This design was run with modified .lib files in place of the original ASAP7 PDK's. Gate delays, capacitances and power were changed (see the excerpt below), so these are not the results of the original ASAP7. The PDK's .lef, .gds and wire RC files are unchanged.

--- config.mk ---
export PLATFORM = asap7
export DESIGN_NAME = uart_tx_frame
export DESIGN_NICKNAME = d
export VERILOG_FILES = /design/src/rtl/uart_tx_frame.sv
export SDC_FILE = /design/constraint.sdc
export NUM_CORES = 1
export LEC_CHECK = 0
export BUFFER_PORTS_ARGS = -buffer_cell BUFx2_ASAP7_75t_R
export CORE_MARGIN = 1.2
export CORE_UTILIZATION = 33
export CORNER = TC
export DETAILED_ROUTE_END_ITERATION = 10
export GPL_ROUTABILITY_DRIVEN = 0
export PLACE_DENSITY = 0.53
export SLEW_MARGIN = 20
export SYNTH_ARGS = -nofsm -noshare
export SYNTH_HDL_FRONTEND = slang
export SYNTH_SLANG_ARGS = --single-unit
export TC_NLDM_LIB_FILES = /design/modified/asap7sc7p5t_AO_RVT_TT_nldm_211120.lib /design/modified/asap7sc7p5t_INVBUF_RVT_TT_nldm_220122.lib /design/modified/asap7sc7p5t_OA_RVT_TT_nldm_211120.lib /design/modified/asap7sc7p5t_SIMPLE_RVT_TT_nldm_211120.lib /design/modified/asap7sc7p5t_SEQ_RVT_TT_nldm_220123.lib
--- constraint.sdc ---
# times in ps, capacitances in fF
create_clock -name CLK -period 230 [get_ports CLK]
set_clock_uncertainty 10 [all_clocks]
set_input_delay 11.5 -clock CLK [delete_from_list [all_inputs] [get_ports CLK]]
set_output_delay 11.5 -clock CLK [all_outputs]
set_load 5 [all_outputs]
--- src/rtl/uart_tx_frame.sv ---
// uart_tx_frame: UART transmitter, start + 8 data LSB-first + optional parity + stop, prescale CLK cycles per bit.
module uart_tx_frame #(
    parameter int DATA_WIDTH     = 8,
    parameter int PRESCALE_WIDTH = 6
) (
    input  logic                      CLK,
    input  logic                      RST,
    input  logic [DATA_WIDTH-1:0]     P_DATA,
    input  logic                      DATA_VALID,
    input  logic                      PAR_EN,
    input  logic                      PAR_TYP,
    input  logic [PRESCALE_WIDTH-1:0] prescale,
    output logic                      TX_OUT,
    output logic                      busy
);
    localparam int IW = (DATA_WIDTH > 1) ? $clog2(DATA_WIDTH) : 1;
    typedef enum logic [2:0] {IDLE, START, DATA, PARITY, STOP} state_t;
    state_t                    r_state, w_state_nxt;
    logic [PRESCALE_WIDTH-1:0] r_cnt, w_cnt_nxt, r_pre, w_pre_nxt, w_top;
    logic [IW-1:0]             r_idx, w_idx_nxt;
    logic [DATA_WIDTH-1:0]     r_data, w_data_nxt;
    logic                      r_par_en, w_par_en_nxt, r_par_typ, w_par_typ_nxt;
    logic                      r_tx, w_tx_nxt, r_busy, w_busy_nxt, w_last;
    // prescale=0 behaves as 1: every cycle is a bit boundary
    assign w_top  = (r_pre == '0) ? '0 : r_pre - PRESCALE_WIDTH'(1);
    assign w_last = r_cnt >= w_top;
    assign TX_OUT = r_tx;
    assign busy   = r_busy;
    always_ff @(posedge CLK or negedge RST) begin
        if (!RST) begin
            r_state   <= IDLE;
            r_cnt     <= '0;
            r_idx     <= '0;
            r_pre     <= '0;
            r_data    <= '0;
            r_par_en  <= 1'b0;
            r_par_typ <= 1'b0;
            r_tx      <= 1'b1;
            r_busy    <= 1'b0;
        end else begin
            r_state   <= w_state_nxt;
            r_cnt     <= w_cnt_nxt;
            r_idx     <= w_idx_nxt;
            r_pre     <= w_pre_nxt;
            r_data    <= w_data_nxt;
            r_par_en  <= w_par_en_nxt;
            r_par_typ <= w_par_typ_nxt;
            r_tx      <= w_tx_nxt;
            r_busy    <= w_busy_nxt;
        end
    end
    always_comb begin
        w_state_nxt   = r_state;
        w_cnt_nxt     = w_last ? '0 : r_cnt + PRESCALE_WIDTH'(1);
        w_idx_nxt     = r_idx;
        w_pre_nxt     = r_pre;
        w_data_nxt    = r_data;
        w_par_en_nxt  = r_par_en;
        w_par_typ_nxt = r_par_typ;
        case (r_state)
            IDLE: begin
                w_cnt_nxt = '0;
                w_idx_nxt = '0;
                if (DATA_VALID) begin
                    w_state_nxt   = START;
                    w_data_nxt    = P_DATA;
                    w_par_en_nxt  = PAR_EN;
                    w_par_typ_nxt = PAR_TYP;
                    w_pre_nxt     = prescale;
                end
            end
            START:  if (w_last) w_state_nxt = DATA;
            DATA: begin
                if (w_last) begin
                    if (r_idx == IW'(DATA_WIDTH - 1))
                        w_state_nxt = r_par_en ? PARITY : STOP;
                    else
                        w_idx_nxt = r_idx + IW'(1);
                end
            end
            PARITY: if (w_last) w_state_nxt = STOP;
            STOP:   if (w_last) w_state_nxt = IDLE;
            default: w_state_nxt = IDLE;
        endcase
        // outputs are derived from the next state so they register in step with it
        w_busy_nxt = w_state_nxt != IDLE;
        w_tx_nxt   = (w_state_nxt == START)  ? 1'b0 :
                     (w_state_nxt == DATA)   ? r_data[w_idx_nxt] :
                     (w_state_nxt == PARITY) ? (^r_data) ^ r_par_typ : 1'b1;
    end
endmodule

--- asap7_excerpts/config.mk ---
# Some lines of asap7/config.mk
# The design's config.mk overrides what is set with ?=.
export DONT_USE_CELLS          = *x1p*_ASAP7* *xp*_ASAP7*
export DONT_USE_CELLS          += SDF* ICG*
export IO_PLACER_H             ?= M4
export IO_PLACER_V             ?= M5
export PLACE_DENSITY ?= 0.60
export MIN_ROUTING_LAYER       ?= M2
export MIN_CLK_ROUTING_LAYER   ?= M4
export MAX_ROUTING_LAYER       ?= M7
--- asap7_excerpts/tech.lef ---
# Some lines of asap7/lef/asap7_tech_1x_201209.lef
LAYER M2
  TYPE ROUTING ;
  DIRECTION HORIZONTAL ;
  WIDTH 0.018 ;
  PITCH 0.045 0.036 ;
END M2
LAYER M3
  TYPE ROUTING ;
  DIRECTION VERTICAL ;
  PITCH 0.036 ;
  WIDTH 0.018 ;
END M3
LAYER M4
  TYPE ROUTING ;
  DIRECTION HORIZONTAL ;
  PITCH 0.048 ;
  WIDTH 0.024 ;
END M4
LAYER M5
  TYPE ROUTING ;
  DIRECTION VERTICAL ;
  PITCH 0.048 ;
  WIDTH 0.024 ;
END M5
LAYER M6
  TYPE ROUTING ;
  DIRECTION HORIZONTAL ;
  PITCH 0.064 ;
  WIDTH 0.032 ;
END M6
LAYER M7
  TYPE ROUTING ;
  DIRECTION VERTICAL ;
  PITCH 0.064 ;
  WIDTH 0.032 ;
  TYPE ROUTING ;
  DIRECTION VERTICAL ;
END M7
# Some lines of asap7/lef/asap7sc7p5t_28_R_1x_220121a.lef
SITE asap7sc7p5t
  CLASS CORE ;
  SIZE 0.054 BY 0.270 ;
END asap7sc7p5t
--- asap7_excerpts/setRC.tcl ---
# Some lines of asap7/setRC.tcl
# kohm/um and fF/um, for estimates until the routed wires are extracted.
set_layer_rc -layer M2 -resistance 4.62311E-02 -capacitance 1.84542E-01
set_layer_rc -layer M3 -resistance 3.63251E-02 -capacitance 1.53955E-01
set_layer_rc -layer M4 -resistance 2.03083E-02 -capacitance 1.89434E-01
set_layer_rc -layer M5 -resistance 1.93005E-02 -capacitance 1.71593E-01
set_layer_rc -layer M6 -resistance 1.18619E-02 -capacitance 1.76146E-01
set_layer_rc -layer M7 -resistance 1.25311E-02 -capacitance 1.47030E-01
set_wire_rc -signal -resistance 3.23151E-02 -capacitance 1.73323E-01
set_wire_rc -clock -resistance 5.13971E-02 -capacitance 1.44549E-01
--- asap7_excerpts/modified/cells.lib ---
/* modified .lib: these are not the original PDK's values */
/* Excerpt of the modified library that the flow read. Cells: for some kinds of gate, the type with
   the most instances after synthesis (run 1). It also covers part of the worst setup path after
   layout (run 1). Delay tables are given for some arcs of that path, cut to the rows and columns
   near its slews and loads. Where several tables fit an arc's edges, the slowest sets its delay;
   tables that set no delay on this path are left out. Further tables are examples, with their first
   few index points only. Units and nominal conditions, the same in each file, are given once. Other
   cells, attributes and tables are omitted. */
/* /design/modified/asap7sc7p5t_AO_RVT_TT_nldm_211120.lib (modified) */
library (asap7sc7p5t_AO_RVT_TT_nldm_211120) {
  delay_model : table_lookup;
  capacitive_load_unit (1,ff);
  leakage_power_unit : "1pW";
  time_unit : "1ps";
  voltage_unit : "1V";
  nom_voltage : 0.7;
  lu_table_template (delay_template_7x7_x1) {
    variable_1 : input_net_transition;
    variable_2 : total_output_net_capacitance;
  }
  power_lut_template (power_template_7x7_x1) {
    variable_1 : input_transition_time;
    variable_2 : total_output_net_capacitance;
  }
  cell (AO21x1_ASAP7_75t_R) {
    area : 0.08748;
    leakage_power () {
      value : 231.746;
    }
    pin (Y) {
      direction : output;
      function : "(A1 * A2) + (B)";
      max_capacitance : 46.08;
      internal_power () {
        related_pin : "B";
        when : "(!A1 * !A2)";
        rise_power (power_template_7x7_x1) {
          index_1 ("5, 10");
          index_2 ("0.72, 1.44, 2.88");
          values ( \
            "0.207198, 0.215508, 0.222312", \
            "0.19867, 0.206511, 0.213565" \
          );
        }
      }
    }
    pin (A1) {
      direction : input;
      capacitance : 0.745074;
    }
    pin (A2) {
      direction : input;
      capacitance : 0.763827;
    }
    pin (B) {
      direction : input;
      capacitance : 0.764788;
    }
  }
  cell (AO221x1_ASAP7_75t_R) {
    area : 0.1458;
    pin (Y) {
      direction : output;
      function : "(A1 * A2) + (B1 * B2) + (C)";
      max_capacitance : 46.08;
      timing () {
        related_pin : "C";
        timing_sense : positive_unate;
        timing_type : combinational;
        when : "(A1 * !A2 * B1 * !B2)";
        cell_fall (delay_template_7x7_x1) {
          index_1 ("5, 10");
          index_2 ("1.44, 2.88, 5.76");
          values ( \
            "23.3723, 27.5885, 34.9227", \
            "24.263, 28.4904, 35.8169" \
          );
        }
      }
    }
    pin (A1) {
      direction : input;
      capacitance : 0.632359;
    }
    pin (A2) {
      direction : input;
      capacitance : 0.586392;
    }
    pin (B1) {
      direction : input;
      capacitance : 0.6939;
    }
    pin (B2) {
      direction : input;
      capacitance : 0.649838;
    }
    pin (C) {
      direction : input;
      capacitance : 0.645422;
    }
  }
}
/* /design/modified/asap7sc7p5t_INVBUF_RVT_TT_nldm_220122.lib (modified) */
library (asap7sc7p5t_INVBUF_RVT_TT_nldm_211120) {
  lu_table_template (delay_template_7x7_x1) {
    variable_1 : input_net_transition;
    variable_2 : total_output_net_capacitance;
  }
  cell (BUFx2_ASAP7_75t_R) {
    area : 0.0729;
    leakage_power () {
      value : 271.488;
    }
    pin (Y) {
      direction : output;
      function : "A";
      max_capacitance : 92.16;
    }
    pin (A) {
      direction : input;
      capacitance : 0.502222;
    }
  }
  cell (BUFx3_ASAP7_75t_R) {
    area : 0.08748;
    pin (Y) {
      direction : output;
      function : "A";
      max_capacitance : 92.16;
      timing () {
        related_pin : "A";
        timing_sense : positive_unate;
        timing_type : combinational;
        cell_fall (delay_template_7x7_x1) {
          index_1 ("20, 40");
          index_2 ("2.88, 5.76");
          values ( \
            "19.3891, 22.3782", \
            "24.4461, 27.5343" \
          );
        }
      }
    }
    pin (A) {
      direction : input;
      capacitance : 0.591815;
    }
  }
  cell (INVx1_ASAP7_75t_R) {
    area : 0.04374;
    leakage_power () {
      value : 97.7133;
    }
    pin (Y) {
      direction : output;
      function : "!A";
      max_capacitance : 46.08;
      timing () {
        related_pin : "A";
        timing_sense : negative_unate;
        timing_type : combinational;
        cell_rise (delay_template_7x7_x1) {
          index_1 ("5, 10");
          index_2 ("0.72, 1.44, 2.88");
          values ( \
            "4.3515, 6.19999, 9.81256", \
            "5.4806, 7.31802, 10.9071" \
          );
        }
      }
    }
    pin (A) {
      direction : input;
      capacitance : 0.787309;
    }
  }
}
/* /design/modified/asap7sc7p5t_OA_RVT_TT_nldm_211120.lib (modified) */
library (asap7sc7p5t_OA_RVT_TT_nldm_211120) {
  lu_table_template (delay_template_7x7_x1) {
    variable_1 : input_net_transition;
    variable_2 : total_output_net_capacitance;
  }
  cell (OA211x2_ASAP7_75t_R) {
    area : 0.11664;
    pin (Y) {
      direction : output;
      function : "(A1 * B * C) + (A2 * B * C)";
      max_capacitance : 92.16;
      timing () {
        related_pin : "A1";
        timing_sense : positive_unate;
        timing_type : combinational;
        cell_fall (delay_template_7x7_x1) {
          index_1 ("10, 20");
          index_2 ("2.88, 5.76");
          values ( \
            "19.8912, 23.323", \
            "21.1675, 24.6116" \
          );
        }
      }
    }
    pin (A1) {
      direction : input;
      capacitance : 0.605234;
    }
    pin (A2) {
      direction : input;
      capacitance : 0.640966;
    }
    pin (B) {
      direction : input;
      capacitance : 0.488327;
    }
    pin (C) {
      direction : input;
      capacitance : 0.501523;
    }
  }
  cell (OAI21x1_ASAP7_75t_R) {
    area : 0.11664;
    leakage_power () {
      value : 233.942;
    }
    pin (Y) {
      direction : output;
      function : "(!A1 * !A2) + (!B)";
      max_capacitance : 46.08;
    }
    pin (A1) {
      direction : input;
      capacitance : 1.37938;
    }
    pin (A2) {
      direction : input;
      capacitance : 1.1811;
    }
    pin (B) {
      direction : input;
      capacitance : 1.55086;
    }
  }
}
/* /design/modified/asap7sc7p5t_SIMPLE_RVT_TT_nldm_211120.lib (modified) */
library (asap7sc7p5t_SIMPLE_RVT_TT_nldm_211120) {
  lu_table_template (delay_template_7x7_x1) {
    variable_1 : input_net_transition;
    variable_2 : total_output_net_capacitance;
  }
  power_lut_template (power_template_7x7_x1) {
    variable_1 : input_transition_time;
    variable_2 : total_output_net_capacitance;
  }
  cell (AND2x2_ASAP7_75t_R) {
    area : 0.08748;
    pin (Y) {
      direction : output;
      function : "(A * B)";
      max_capacitance : 92.16;
      timing () {
        related_pin : "B";
        timing_sense : positive_unate;
        timing_type : combinational;
        cell_fall (delay_template_7x7_x1) {
          index_1 ("5, 10, 20");
          index_2 ("1.44, 2.88");
          values ( \
            "10.2641, 11.9351", \
            "11.1769, 12.8571", \
            "13.1612, 14.8305" \
          );
        }
      }
    }
    pin (A) {
      direction : input;
      capacitance : 0.536492;
    }
    pin (B) {
      direction : input;
      capacitance : 0.584217;
    }
  }
  cell (AND3x1_ASAP7_75t_R) {
    area : 0.08748;
    leakage_power () {
      value : 114.866;
    }
    pin (Y) {
      direction : output;
      function : "(A * B * C)";
      max_capacitance : 46.08;
      internal_power () {
        related_pin : "C";
        rise_power (power_template_7x7_x1) {
          index_1 ("5, 10, 20");
          index_2 ("0.72, 1.44");
          values ( \
            "0.12211, 0.127437", \
            "0.118095, 0.123177", \
            "0.112175, 0.116786" \
          );
        }
      }
    }
    pin (A) {
      direction : input;
      capacitance : 0.654628;
    }
    pin (B) {
      direction : input;
      capacitance : 0.613847;
    }
    pin (C) {
      direction : input;
      capacitance : 0.613042;
    }
  }
  cell (MAJx2_ASAP7_75t_R) {
    area : 0.13122;
    leakage_power () {
      value : 275.297;
    }
    pin (Y) {
      direction : output;
      function : "(A * B) + (A * C) + (B * C)";
      max_capacitance : 92.16;
      timing () {
        related_pin : "C";
        timing_sense : positive_unate;
        timing_type : combinational;
        when : "(!A * B)";
        cell_fall (delay_template_7x7_x1) {
          index_1 ("5, 10");
          index_2 ("1.44, 2.88");
          values ( \
            "20.0559, 22.684", \
            "21.2583, 23.8895" \
          );
        }
      }
    }
    pin (A) {
      direction : input;
      capacitance : 0.633475;
    }
    pin (B) {
      direction : input;
      capacitance : 1.19537;
    }
    pin (C) {
      direction : input;
      capacitance : 1.01655;
    }
  }
  cell (NAND2x1_ASAP7_75t_R) {
    area : 0.08748;
    leakage_power () {
      value : 159.662;
    }
    pin (Y) {
      direction : output;
      function : "(!A) + (!B)";
      max_capacitance : 46.08;
      timing () {
        related_pin : "A";
        timing_sense : negative_unate;
        timing_type : combinational;
        cell_rise (delay_template_7x7_x1) {
          index_1 ("5, 10, 20");
          index_2 ("0.72, 1.44, 2.88");
          values ( \
            "7.8866, 10.1394, 14.5333", \
            "9.1903, 11.517, 15.8963", \
            "11.9705, 14.2534, 18.687" \
          );
        }
      }
    }
    pin (A) {
      direction : input;
      capacitance : 1.14861;
    }
    pin (B) {
      direction : input;
      capacitance : 1.14878;
    }
  }
  cell (NOR2x1_ASAP7_75t_R) {
    area : 0.08748;
    leakage_power () {
      value : 115.709;
    }
    pin (Y) {
      direction : output;
      function : "(!A * !B)";
      max_capacitance : 46.08;
      timing () {
        related_pin : "A";
        timing_sense : negative_unate;
        timing_type : combinational;
        cell_rise (delay_template_7x7_x1) {
          index_1 ("5, 10");
          index_2 ("0.72, 1.44");
          values ( \
            "5.41275, 7.04902", \
            "6.28966, 7.93885" \
          );
        }
      }
    }
    pin (A) {
      direction : input;
      capacitance : 1.44196;
    }
    pin (B) {
      direction : input;
      capacitance : 1.46474;
    }
  }
  cell (OR3x1_ASAP7_75t_R) {
    area : 0.08748;
    leakage_power () {
      value : 176.828;
    }
    pin (Y) {
      direction : output;
      function : "(A) + (B) + (C)";
      max_capacitance : 46.08;
      timing () {
        related_pin : "A";
        timing_sense : positive_unate;
        timing_type : combinational;
        cell_rise (delay_template_7x7_x1) {
          index_1 ("5, 10, 20");
          index_2 ("0.72, 1.44");
          values ( \
            "7.98282, 9.819", \
            "8.98824, 10.8209", \
            "10.7132, 12.5504" \
          );
        }
      }
    }
    pin (A) {
      direction : input;
      capacitance : 0.65066;
    }
    pin (B) {
      direction : input;
      capacitance : 0.608368;
    }
    pin (C) {
      direction : input;
      capacitance : 0.608683;
    }
  }
  cell (TIEHIx1_ASAP7_75t_R) {
    area : 0.04374;
    leakage_power () {
      value : 0.911906;
    }
    pin (H) {
      direction : output;
      function : "1";
    }
  }
  cell (XNOR2x2_ASAP7_75t_R) {
    area : 0.16038;
    leakage_power () {
      value : 274.383;
    }
    pin (Y) {
      direction : output;
      function : "(A * B) + (!A * !B)";
      max_capacitance : 92.16;
      timing () {
        related_pin : "A";
        timing_sense : positive_unate;
        timing_type : combinational;
        when : "B";
        cell_rise (delay_template_7x7_x1) {
          index_1 ("5, 10");
          index_2 ("1.44, 2.88");
          values ( \
            "12.2893, 14.3633", \
            "12.9372, 15.0109" \
          );
        }
      }
    }
    pin (A) {
      direction : input;
      capacitance : 1.25472;
    }
    pin (B) {
      direction : input;
      capacitance : 1.21305;
    }
  }
}
/* /design/modified/asap7sc7p5t_SEQ_RVT_TT_nldm_220123.lib (modified) */
library (asap7sc7p5t_SEQ_RVT_TT_nldm_220123) {
  lu_table_template (delay_template_7x7) {
    variable_1 : input_net_transition;
    variable_2 : total_output_net_capacitance;
  }
  power_lut_template (passive_power_template_7x1) {
    variable_1 : input_transition_time;
  }
  cell (DFFASRHQNx1_ASAP7_75t_R) {
    area : 0.37908;
    leakage_power () {
      value : 262.585;
    }
    pin (QN) {
      direction : output;
      function : "IQN";
      max_capacitance : 46.08;
      timing () {
        related_pin : "CLK";
        timing_sense : non_unate;
        timing_type : rising_edge;
        cell_fall (delay_template_7x7) {
          index_1 ("20, 40");
          index_2 ("0.72, 1.44, 2.88");
          values ( \
            "44.7605, 49.3092, 56.3988", \
            "49.1737, 53.7279, 60.8196" \
          );
        }
      }
    }
    pin (CLK) {
      direction : input;
      capacitance : 0.666575;
      internal_power () {
        when : "(!D * !RESETN * !SETN * !QN)";
        rise_power (passive_power_template_7x1) {
          index_1 ("5, 10, 20");
          values ( \
            "0.347118, 0.34334, 0.336996" \
          );
        }
      }
    }
    pin (D) {
      direction : input;
      capacitance : 0.808818;
    }
    pin (RESETN) {
      direction : input;
      capacitance : 1.0653;
    }
    pin (SETN) {
      direction : input;
      capacitance : 1.55441;
    }
    ff (IQN,IQNN) {
      clear : "!SETN";
      clocked_on : "CLK";
      next_state : "!D";
      preset : "!RESETN";
    }
  }
}
(results with the modified .lib)
-- After elaboration in Yosys (flattened, before gate mapping)
Index checks and enable logic that the tools add are counted.
Widths: inputs -> output; s select.
- register bits after elaboration: 30
- input port bits: 19
- output and inout bits: 2
- add/sub/neg operators: 3
- magnitude comparators: 2
- equality and inequality tests: 8
- muxes and demuxes: 19
- bitwise operators: 1
- reductions and logical operators: 5
- operators with widths (operator ; number):
    $mux 3 ; 9
    $mux 6 ; 3
    $pmux 3 s5 ; 1
    $eq 3x2->1 const B ; 4
    $reduce_xor 8->1 ; 1
    $add 6x1->6 const B ; 1
    $eq 3x1->1 const B ; 2
    $eq 3x3->1 const B ; 2
    $ge 6x6->1 ; 1
    $logic_not 6->1 ; 1
    $pmux 3 s2 ; 1
    $sub 6x1->6 const B ; 1
    $lt 3x4->1 const B ; 1
    $mux 1 ; 4
    $add 3x1->3 const B ; 1
    $bmux 1 s3 ; 1
    $logic_not 3->1 ; 1
    $reduce_bool 3->1 ; 1
    $reduce_and 2->1 ; 1
    $xor 1x1->1 ; 1

-- Logic depth before layout (Yosys ltp)
Gate-level depths: netlist (run 1).
- word-level depth: 9
- depth in mapped cells: 13
- mapped depth without buffers: 9

-- Worst setup path before layout (run 1)
No wires, ideal clock.
- kind: register to register
- start point: register r_pre[3]
- end point: register r_tx, in the netlist TX_OUT
- data arrival time: 235.5 ps
- data required time: 205.7 ps
- setup slack: -29.8 ps
- stages on the path, launching flop included: 13
- period minus slack after synthesis: 259.8 ps
- cells stage by stage: DFFASRHQNx1 -> BUFx6f -> AND4x1 -> BUFx6f -> AOI211x1 -> AOI211x1 -> AO211x2 -> OA21x2 -> OA211x2 -> BUFx12f -> OA211x2 -> OA21x2 -> OA31x2
- longest elaborated chain between the ends: 9
- ends and longest elaborated chain (element ; RTL line ; text):
    start: declaration ; 19 ; logic [PRESCALE_WIDTH-1:0] r_cnt, w_cnt_nxt, r_pre, w_pre_nxt, w_top;
    start signal: assignment ; 44 ; r_pre <= w_pre_nxt;
    $sub 6x1->6 or $logic_not 6->1 (tied branches) ; 25 ; assign w_top = (r_pre == '0) ? '0 : r_pre - PRESCALE_WIDTH'(1);
    $mux 6 (*) ; 25 ;
    $ge 6x6->1 (*) ; 26 ; assign w_last = r_cnt >= w_top;
    $mux 3 (*) ; 74 ; if (w_last) begin
    $pmux 3 s2 (*) ; 60 ; case (r_state)
    via w_idx_nxt[0] ; 20 ; logic [IW-1:0] r_idx, w_idx_nxt;
    $bmux 1 s3 (*) ; 88 ; (w_state_nxt == DATA) ? r_data[w_idx_nxt] :
    $mux 1 (not written as such) (*) ; 88 ;
    $mux 1 (*) ; 88 ;
    $mux 1 (*) ; 87 ; w_tx_nxt = (w_state_nxt == START) ? 1'b0 :
    via w_tx_nxt ; 23 ; logic r_tx, w_tx_nxt, r_busy, w_busy_nxt, w_last;
    end signal: assignment ; 48 ; r_tx <= w_tx_nxt;
    end: declaration ; 23 ;
Mark *: on every way through the listed nets, which the timed path passes. The rest lies on a longest branch. The select of a mux whose other input is x is not followed.
A chain may end at the register's enable or synchronous reset.

-- Worst setup path in the final report (run 1)
- start point: register r_pre[1]
- end point: register r_tx, in the netlist TX_OUT
- longest elaborated chain between the ends: 9
- ends and longest elaborated chain (element ; RTL line):
    $sub 6x1->6 or $logic_not 6->1 (tied branches) ; 25
    $mux 6 (*) ; 25
    $ge 6x6->1 (*) ; 26
    $mux 3 (on tied branches) ; -
    $pmux 3 s2 or $pmux 3 s5 (tied branches) ; 60
    $bmux 1 s3 or $eq 3x2->1 (tied branches) ; 88, 89
    $mux 1 (on tied branches) ; 88, 89
    $mux 1 ; 88
    $mux 1 (*) ; 87
    via w_tx_nxt ; 23
Marks and branches as above.

-- Cells and area after synthesis (run 1), for the excerpt's cell types
- cells by type (cell ; number ; total area (um^2)):
    DFFASRHQNx1 ; 30 ; 11.372
    AND3x1 ; 26 ; 2.274
    AO21x1 ; 23 ; 2.012
    INVx1 ; 22 ; 0.962
    NAND2x1 ; 10 ; 0.875
    NOR2x1 ; 10 ; 0.875
    BUFx2 ; 10 ; 0.729
    XNOR2x2 ; 9 ; 1.443
    OAI21x1 ; 9 ; 1.050
    OR3x1 ; 9 ; 0.787
    AND2x2 ; 6 ; 0.525
    OA211x2 ; 4 ; 0.467
    BUFx3 ; 3 ; 0.262
    AO221x1 ; 1 ; 0.146
    MAJx2 ; 1 ; 0.131
    TIEHIx1 ; 1 ; 0.044
    other types (17) ; 34 ; 4.651
    all cells ; 208 ; 28.606

-- Cell delays on the worst setup path of the routed design (run 1)
Loads are pin plus wire capacitance. Wire resistance can move a delay away from a plain table lookup.
- kind: register to register
- clock arrival at the launching flip-flop: 44.4 ps
- arc by arc (cell ; arc ; edges ; input wire delay (ps) ; input transition (ps) ; fanout ; load (fF) ; cell delay (ps)):
    DFFASRHQNx1 ; CLK->QN ; rise->fall ; 0.0 ; 36.1 ; 2 ; 1.35 ; 52.3
    BUFx3 ; A->Y ; fall->fall ; 0.1 ; 20.9 ; 4 ; 3.30 ; 20.0
    MAJx2 ; C->Y ; fall->fall ; 0.1 ; 10.0 ; 1 ; 0.62 ; 19.7
    AND2x2 ; B->Y ; fall->fall ; 0.0 ; 7.2 ; 1 ; 0.69 ; 9.8
    AO221x1 ; C->Y ; fall->fall ; 0.1 ; 4.0 ; 2 ; 2.47 ; 26.2
    AO211x2 ; A1->Y ; fall->fall ; 0.1 ; 17.3 ; 4 ; 3.56 ; 22.0
    OA21x2 ; A2->Y ; fall->fall ; 0.3 ; 13.6 ; 5 ; 4.55 ; 17.7
    OA211x2 ; A1->Y ; fall->fall ; 0.3 ; 12.4 ; 5 ; 5.38 ; 22.7
    AO21x1 ; B->Y ; fall->fall ; 0.7 ; 16.7 ; 1 ; 1.45 ; 19.0
    OAI22x1 ; B1->Y ; fall->rise ; 0.1 ; 10.5 ; 1 ; 1.20 ; 8.4
    OA31x2 ; A2->Y ; rise->rise ; 0.1 ; 12.1 ; 1 ; 0.87 ; 14.3
- data arrival time: 278.4 ps
- data required time: 251.3 ps
- setup slack: -27.1 ps

(results with the modified .lib)
==> results of run 1 <==
-- layout by cell type (no fill, tap or decap), types with 2 or more instances in the layout --
| master | n |
|---|---|
| BUFx2 | 87 |
| BUFx3 | 31 |
| DFFASRHQNx1 | 30 |
| TIEHIx1 | 30 |
| AND3x1 | 25 |
| INVx1 | 22 |
| AO21x1 | 21 |
| NOR2x1 | 10 |
| NAND2x1 | 10 |
| OAI21x1 | 9 |
| OR3x1 | 9 |
| XNOR2x2 | 9 |
| OA21x2 | 9 |
| AND2x2 | 6 |
| OA211x2 | 4 |
| AOI211x1 | 4 |
| BUFx6f | 4 |
| OR2x2 | 3 |
| AOI21x1 | 2 |
| AO21x2 | 2 |
| XOR2x2 | 2 |
| NAND3x1 | 2 |
| INVx5 | 2 |
-- repair_timing --
| item | in CTS | in global routing |
|---|---|---|
| endpoints found under the setup margin | 7 | 10 |
| setup buffers | 0 | 0 |
| hold endpoints to repair | 35 | 1 |
| hold buffers | 61 | 1 |
| gates resized for setup | 5 | 1 |
| pin swaps | 10 | 5 |
| gates cloned | 0 | 0 |
-- final cells by class --
cell class                 count  area, sq um  share of cell area
sequential                    30         11.4               0.282
multi-input combinational    139         14.7               0.365
inverter                      22        0.962              0.0238
timing repair buffer         118         9.39               0.233
tap                           66         1.92              0.0477
tie                           30         1.31              0.0325
clock inverter                 3        0.292             0.00723
clock buffer                   5        0.365             0.00903
-- how the worst min path moves through the flow --
stage,end,cells past startpoint
2_1_floorplan,TX_OUT,0
3_3_place_gp,r_data[0],2
3_5_place_dp,r_data[0],2
4_1_cts,r_data[0],5
5_1_grt,r_data[6],5
6_report,r_data[4],5
-- through the flow --
stage / worst slack, ps / cell area (sq um) / hold slack [ps]
6_report: -27.1 / 40.4 / 3.73
5_1_grt: -33.0 / 40.4 / 2.22
4_1_cts: -27.2 / 40.3 / 0.385
3_5_place_dp: -20.1 / 35.0 / 18.2
3_3_place_gp: -18.2 / 35.0 / 18.3
2_1_floorplan: -27.9 / 29.9 / -19.3
-- cells by family (layout without fill, tap and decap cells) --
family | after synthesis | in the layout
and+or+nand+nor | 69 | 69
xor gates and xnor gates | 11 | 11
adders and majority gates | 1 | 1
AOI/OAI and AO/OA | 58 | 58
other | 1 | 30
DFF | 30 | 30
buffers and inverters | 38 | 148
-- state kept, by name, summed over array words and instances (netlist names) --
signal	count
TX_OUT	1
busy	1
r_cnt	6
r_data	8
r_idx	3
r_par_en	1
r_par_typ	1
r_pre	6
r_state	3
-- where the power goes --
part	switching (mW)	total [mW]	internal (mW)	leakage, nW
sequential	0.0578	0.353	0.295	4.52
clock	0.0833	0.132	0.0484	1.36
combinational	0.381	1.10	0.719	45.3
total	0.522	1.59	1.06	51.2
-- worst max-delay path: stages (launching register included) --
cell         delay (ps)
DFFASRHQNx1          52
BUFx3                20
MAJx2                20
AND2x2               10
AO221x1              26
AO211x2              22
OA21x2               18
OA211x2              23
AO21x1               19
OAI22x1               8
OA31x2               14
-- layer usage --
layer | track usage | wire [um] | vias to the layer above
M6 | 0 | 0 | 0
M2 | 0.114 | 229 | 1291
M5 | 0.0175 | 17 | 0
M3 | 0.128 | 326 | 86
M1 | - | - | 952
M7 | 0 | 0 | -
M4 | 0.0190 | 35 | 15
==> flow_summary.json, run 1 <==
{
  "outcome": "finished, violations left",
  "violations": "setup timing",
  "min_path_type": "input pin to flop",
  "crit_path_end": "TX_OUT",
  "core_area_sq_um": 82.3,
  "path_class": "flop to flop",
  "nNetsFinal": 365,
  "critPathCaptureType": "flop",
  "n_fill_cell": 450,
  "synth_seq_area_share": 0.398,
  "worst-path-max-fanout": 5,
  "synthFlopType": "DFFASRHQNx1",
  "dp_hpwl_um": 443,
  "max_cap_viol_count": 0,
  "yosys.area_share.simple": 0.218,
  "clockBufferDepth": 2,
  "synthDistinctLibCells": 33,
  "fin_crit_sh": 1.12,
  "min_period_ps": 257,
  "wirelength_um": 608,
  "clk_latency_ps": 46,
  "syn_to_final_growth_pct": 41.1,
  "gr-total-overflow": 0,
  "dieArea_sq_um": 137,
  "first_pass_iters": 3,
  "fp-row-count": 33,
  "initial_core_util": 0.348,
  "worst_slack_ps": -27.1,
  "io_buffer_count": 20,
  "drtAntennaViolNets": 0,
  "ir_drop_v": 0.0116,
  "clk_pin_slew_ps": 38,
  "drive_gt1_frac": 0.481,
  "finalHoldViolCount": 0,
  "cts_root_buf": "BUFx2",
  "post-place-cells": 343,
  "grt_usage": 0.0578,
  "synthCells": 208,
  "ys_top_cells_by_count": "DFFASRHQNx1, AND3x1, AO21x1",
  "cp-startpoint": "r_pre[1]",
  "antenna_cells": 0,
  "drt_iter0_drc": 45,
  "rr_endpoint": "TX_OUT",
  "boundaryPins": 21,
  "ys_warn_count": 1,
  "crit_required_ps": 251,
  "total_power_mw": 1.59,
  "setup-tns-final_ps": -67.5,
  "synth-compound-area-share": 0.229,
  "fin_cells": 413,
  "syn_area_sq_um": 28.6,
  "slew_viol_final": 0,
  "fin_util": 0.491,
  "synth_top_area_frac": 0.398,
  "r2r_start": "r_pre[1]",
  "crit_path_start_kind": "flop",
  "avgSynthCellArea_sq_um": 0.138,
  "synthArstFlopShare": 1.00,
  "yosysTopAreaCell": "DFFASRHQNx1",
  "cts_buffers": 5,
  "dr_total_vias": 2344,
  "grt_pass1_wl_um": 1010,
  "cts.sinks": 30,
  "viasPerCell": 5.68,
  "ff2ff_path_depth": 10,
  "die_y_um": 11.7,
  "worstMarginPinSlew_ps": 97.7,
  "cts_tree": "built",
  "ys_seq_elements": 30,
  "setup_viol": 8,
  "rrSetupSlack_ps": -27,
  "synth-xor-area-share": 0.0617,
  "synth_comb_area_leader": "compound AO/OA/AOI/OAI gates",
  "rsz0062_at_grt": "yes",
  "power_leakage_nw": 51.2,
  "yosys-top-cells-area": "DFFASRHQNx1, AND3x1, AO21x1",
  "synth.most_common_cell": "DFFASRHQNx1",
  "wire_per_inst_um": 1.47,
  "min_from": "P_DATA[4]",
  "grt_max_degree": 20,
  "slew_headroom": 0.695,
  "die_w_um": 11.7,
  "powerDensity_nw_per_um2": 39300,
  "max_clock_freq_ghz": 3.89,
  "grt_pass1_vias": 2237,
  "critPathArrivalTime_ps": 278,
  "synth_fa_ha_area_frac": 0.00459,
  "htreeDepth": 2,
  "drc": 0
}
Note: power is estimated with default switching activity, not from simulation.
==> run 2: changes to the inputs <==
ABC_AREA = 1   (was default)
(results with the modified .lib)
==> flow_summary.json, run 2 <==
{
  "layout_common_cells": "BUFx2, DFFASRHQNx1, TIEHIx1, INVx1, NOR2x1",
  "synth.most_common_cell": "DFFASRHQNx1",
  "drtAntennaViolNets": 0,
  "nNetsFinal": 352,
  "cts_root_buf": "BUFx2",
  "drc": 0,
  "critPathCaptureType": "flop",
  "largest_reg_flops": 8,
  "gr-total-overflow": 0,
  "switching_share": 0.230,
  "synthFlopType": "DFFASRHQNx1",
  "min_path_type": "input pin to flop",
  "reg.largest.list": "r_data (8), r_cnt (6), r_pre (6)",
  "max_stage_delay_ps": 63,
  "fp-row-count": 33,
  "crit_chain": "AND2x2, AND3x4, INVx3, OAI21x1, XOR2x1, NAND2x1, OAI21x1, AND2x2, NAND2x1, OAI21x1, INVx2, OAI21x1, AND2x2, OAI21x1, OAI21x1, INVx2",
  "die_y_um": 11.6,
  "internal_power_mw": 0.299,
  "outcome": "finished, violations left",
  "wire_per_inst_um": 1.19,
  "synthArstFlopShare": 1.00,
  "cts_buffers": 5,
  "initial_core_util": 0.341,
  "clk_pin_slew_ps": 34,
  "synth_seq_area_share": 0.410,
  "path_class": "flop to flop",
  "total_power_mw": 0.388,
  "synthCells": 210,
  "worstMarginPinSlew_ps": 64.8,
  "pwr-share-clk": 0.527,
  "synth_top_area_frac": 0.410,
  "min_period_ps": 246,
  "worstHoldPathCells": 5,
  "power_leakage_nw": 62.8,
  "viasPerCell": 5.19,
  "syn_to_final_growth_pct": 40.0,
  "clockBufferDepth": 2,
  "violations": "setup timing",
  "io_buffer_count": 20,
  "post-place-cells": 337,
  "slew_headroom": 0.798,
  "syn_area_sq_um": 27.7,
  "grt_max_degree": 19,
  "setup_viol": 7,
  "powerDensity_nw_per_um2": 9990,
  "max_clock_freq_ghz": 4.07,
  "route.m3.wl_um": 232,
  "clk_latency_ps": 44,
  "path_buf_inv": 3,
  "rsz0062_at_grt": "yes",
  "dr_total_vias": 2074,
  "final_common_cell": "BUFx2",
  "crit_family": "simple AND/OR/NAND/NOR gates",
  "grt_pass1_vias": 1985,
  "boundaryPins": 21,
  "cts.sinks": 30,
  "cts_tree": "built",
  "grt_pass1_wl_um": 838,
  "slew_viol_final": 0,
  "yosysTopAreaCell": "DFFASRHQNx1",
  "p_comb_frac": 0.082,
  "htreeDepth": 2,
  "ys_warn_count": 1,
  "cp_num_cells": 16,
  "setup-tns-final_ps": -40.8,
  "hold-worst-slack_ps": 6.48,
  "wirelength_um": 476,
  "synthDistinctLibCells": 26,
  "avgSynthCellArea_sq_um": 0.132,
  "fin_cells": 400,
  "ys_top_cells_by_count": "DFFASRHQNx1, INVx1, NOR2x1",
  "crit_path_start_kind": "flop",
  "ir_drop_v": 0.00422,
  "cpMostUsedCell": "OAI21x1",
  "antenna_cells": 0,
  "crit_required_ps": 251,
  "fin_crit_sh": 1.07,
  "pwr-share-seq": 0.391,
  "ys_seq_elements": 30,
  "worst-path-max-fanout": 5,
  "core_area_sq_um": 81.3,
  "ff2ff_path_depth": 16,
  "drive_gt1_frac": 0.431,
  "p_sw_mw": 0.0891,
  "critPathArrivalTime_ps": 266,
  "grt_usage": 0.0466,
  "worst_slack_ps": -15.6,
  "yosys-top-cells-area": "DFFASRHQNx1, OAI21x1, NOR2x1",
  "wl_m2_um": 204,
  "dp_hpwl_um": 347,
  "die_w_um": 11.6,
  "finalHoldViolCount": 0,
  "dieArea_sq_um": 134,
  "drt_iter0_drc": 43,
  "cp_slowest_cell": "DFFASRHQNx1",
  "max_cap_viol_count": 0,
  "first_pass_iters": 4,
  "m4_length_um": 23,
  "n_fill_cell": 446,
  "regMostFlops": "r_data"
}
run 2: changes by cell type after synthesis, moves of 4 or more:
cell / previous run / this run
AND2x2: 6 / 14
XNOR2x2: 9 / 2
INVx1: 22 / 29
AND3x1: 26 / 13
AOI211x1: 4 / 0
NOR2x1: 10 / 27
XOR2x2: 2 / 8
OR3x1: 9 / 4
OA21x2: 9 / 4
OAI21x1: 9 / 21
run 2: power by group through the flow:
stage               logic [mW]  clock network (mW)  registers [mW]
finish                  0.0320               0.204           0.152
detailed placement      0.0175                   0           0.157
global route            0.0336               0.212           0.151
floorplan              0.00495                   0           0.157
global placement        0.0174                   0           0.157
CTS                     0.0321               0.208           0.152
run 2: layout make-up:
type                       count  area [sq um]  share of cell area
clock inverter                 1        0.0875             0.00225
multi-input combinational    137          14.0               0.360
sequential                    30          11.4               0.293
clock buffer                   7          1.01              0.0259
tie                           30          1.31              0.0338
tap                           66          1.92              0.0495
timing repair buffer          98          7.74               0.199
inverter                      31          1.41              0.0364
run 2: what timing repair did:
item | in CTS | in global routing
setup buffers | 1 | 0
gates resized for setup | 3 | 2
setup endpoints to repair | 10 | 10
hold buffers | 53 | 0
pin swaps | 9 | 9
endpoints found under the hold margin | 30 | 0
cloned | 1 | 0
run 2: tightest hold or removal path, delay by kind of cell:
kind,cells,cell delay [ps]
AO/OA/AOI/OAI,1,13
buffers and inverters,4,52
run 2: cells by family (layout without fill, tap and decap cells):
logic type	Yosys count	after routing	share of synthesized area
and+or+nand+nor	71	71	0.234
xor gates and xnor gates	11	11	0.0641
DFF	30	30	0.410
other	1	30	0.00158
AOI/OAI and AO/OA	54	55	0.202
buffers and inverters	43	137	0.0888
run 2: final timing paths:
kind                            from        end  slack (ps)
hold / removal             P_DATA[6]  r_data[6]           6
min in group asynchronous        RST  r_data[4]          10
max in group asynchronous        RST     TX_OUT         159
hold reg to reg             r_idx[1]   r_idx[1]          44
setup / recovery            r_pre[4]     TX_OUT         -16
setup reg to reg            r_pre[4]     TX_OUT         -16
run 2: metrics by stage:
step | utilization | setup WS [ps] | cell area [sq um]
global route | 0.478 | -26.8 | 38.9
detailed placement | 0.413 | -14.4 | 33.5
CTS | 0.477 | -16.4 | 38.8
global placement | 0.413 | -11.8 | 33.5
finish | 0.478 | -15.6 | 38.9
floorplan | - | -22.8 | 29.0
run 2: per-layer routing:
layer  up-vias  global-route usage  share of wire
M7           -                   0              0
M6           0                   0              0
M5           0              0.0171          0.034
M4          16              0.0127          0.048
M3          63              0.0922           0.49
M2        1117               0.105           0.43
M1         878                   -              -
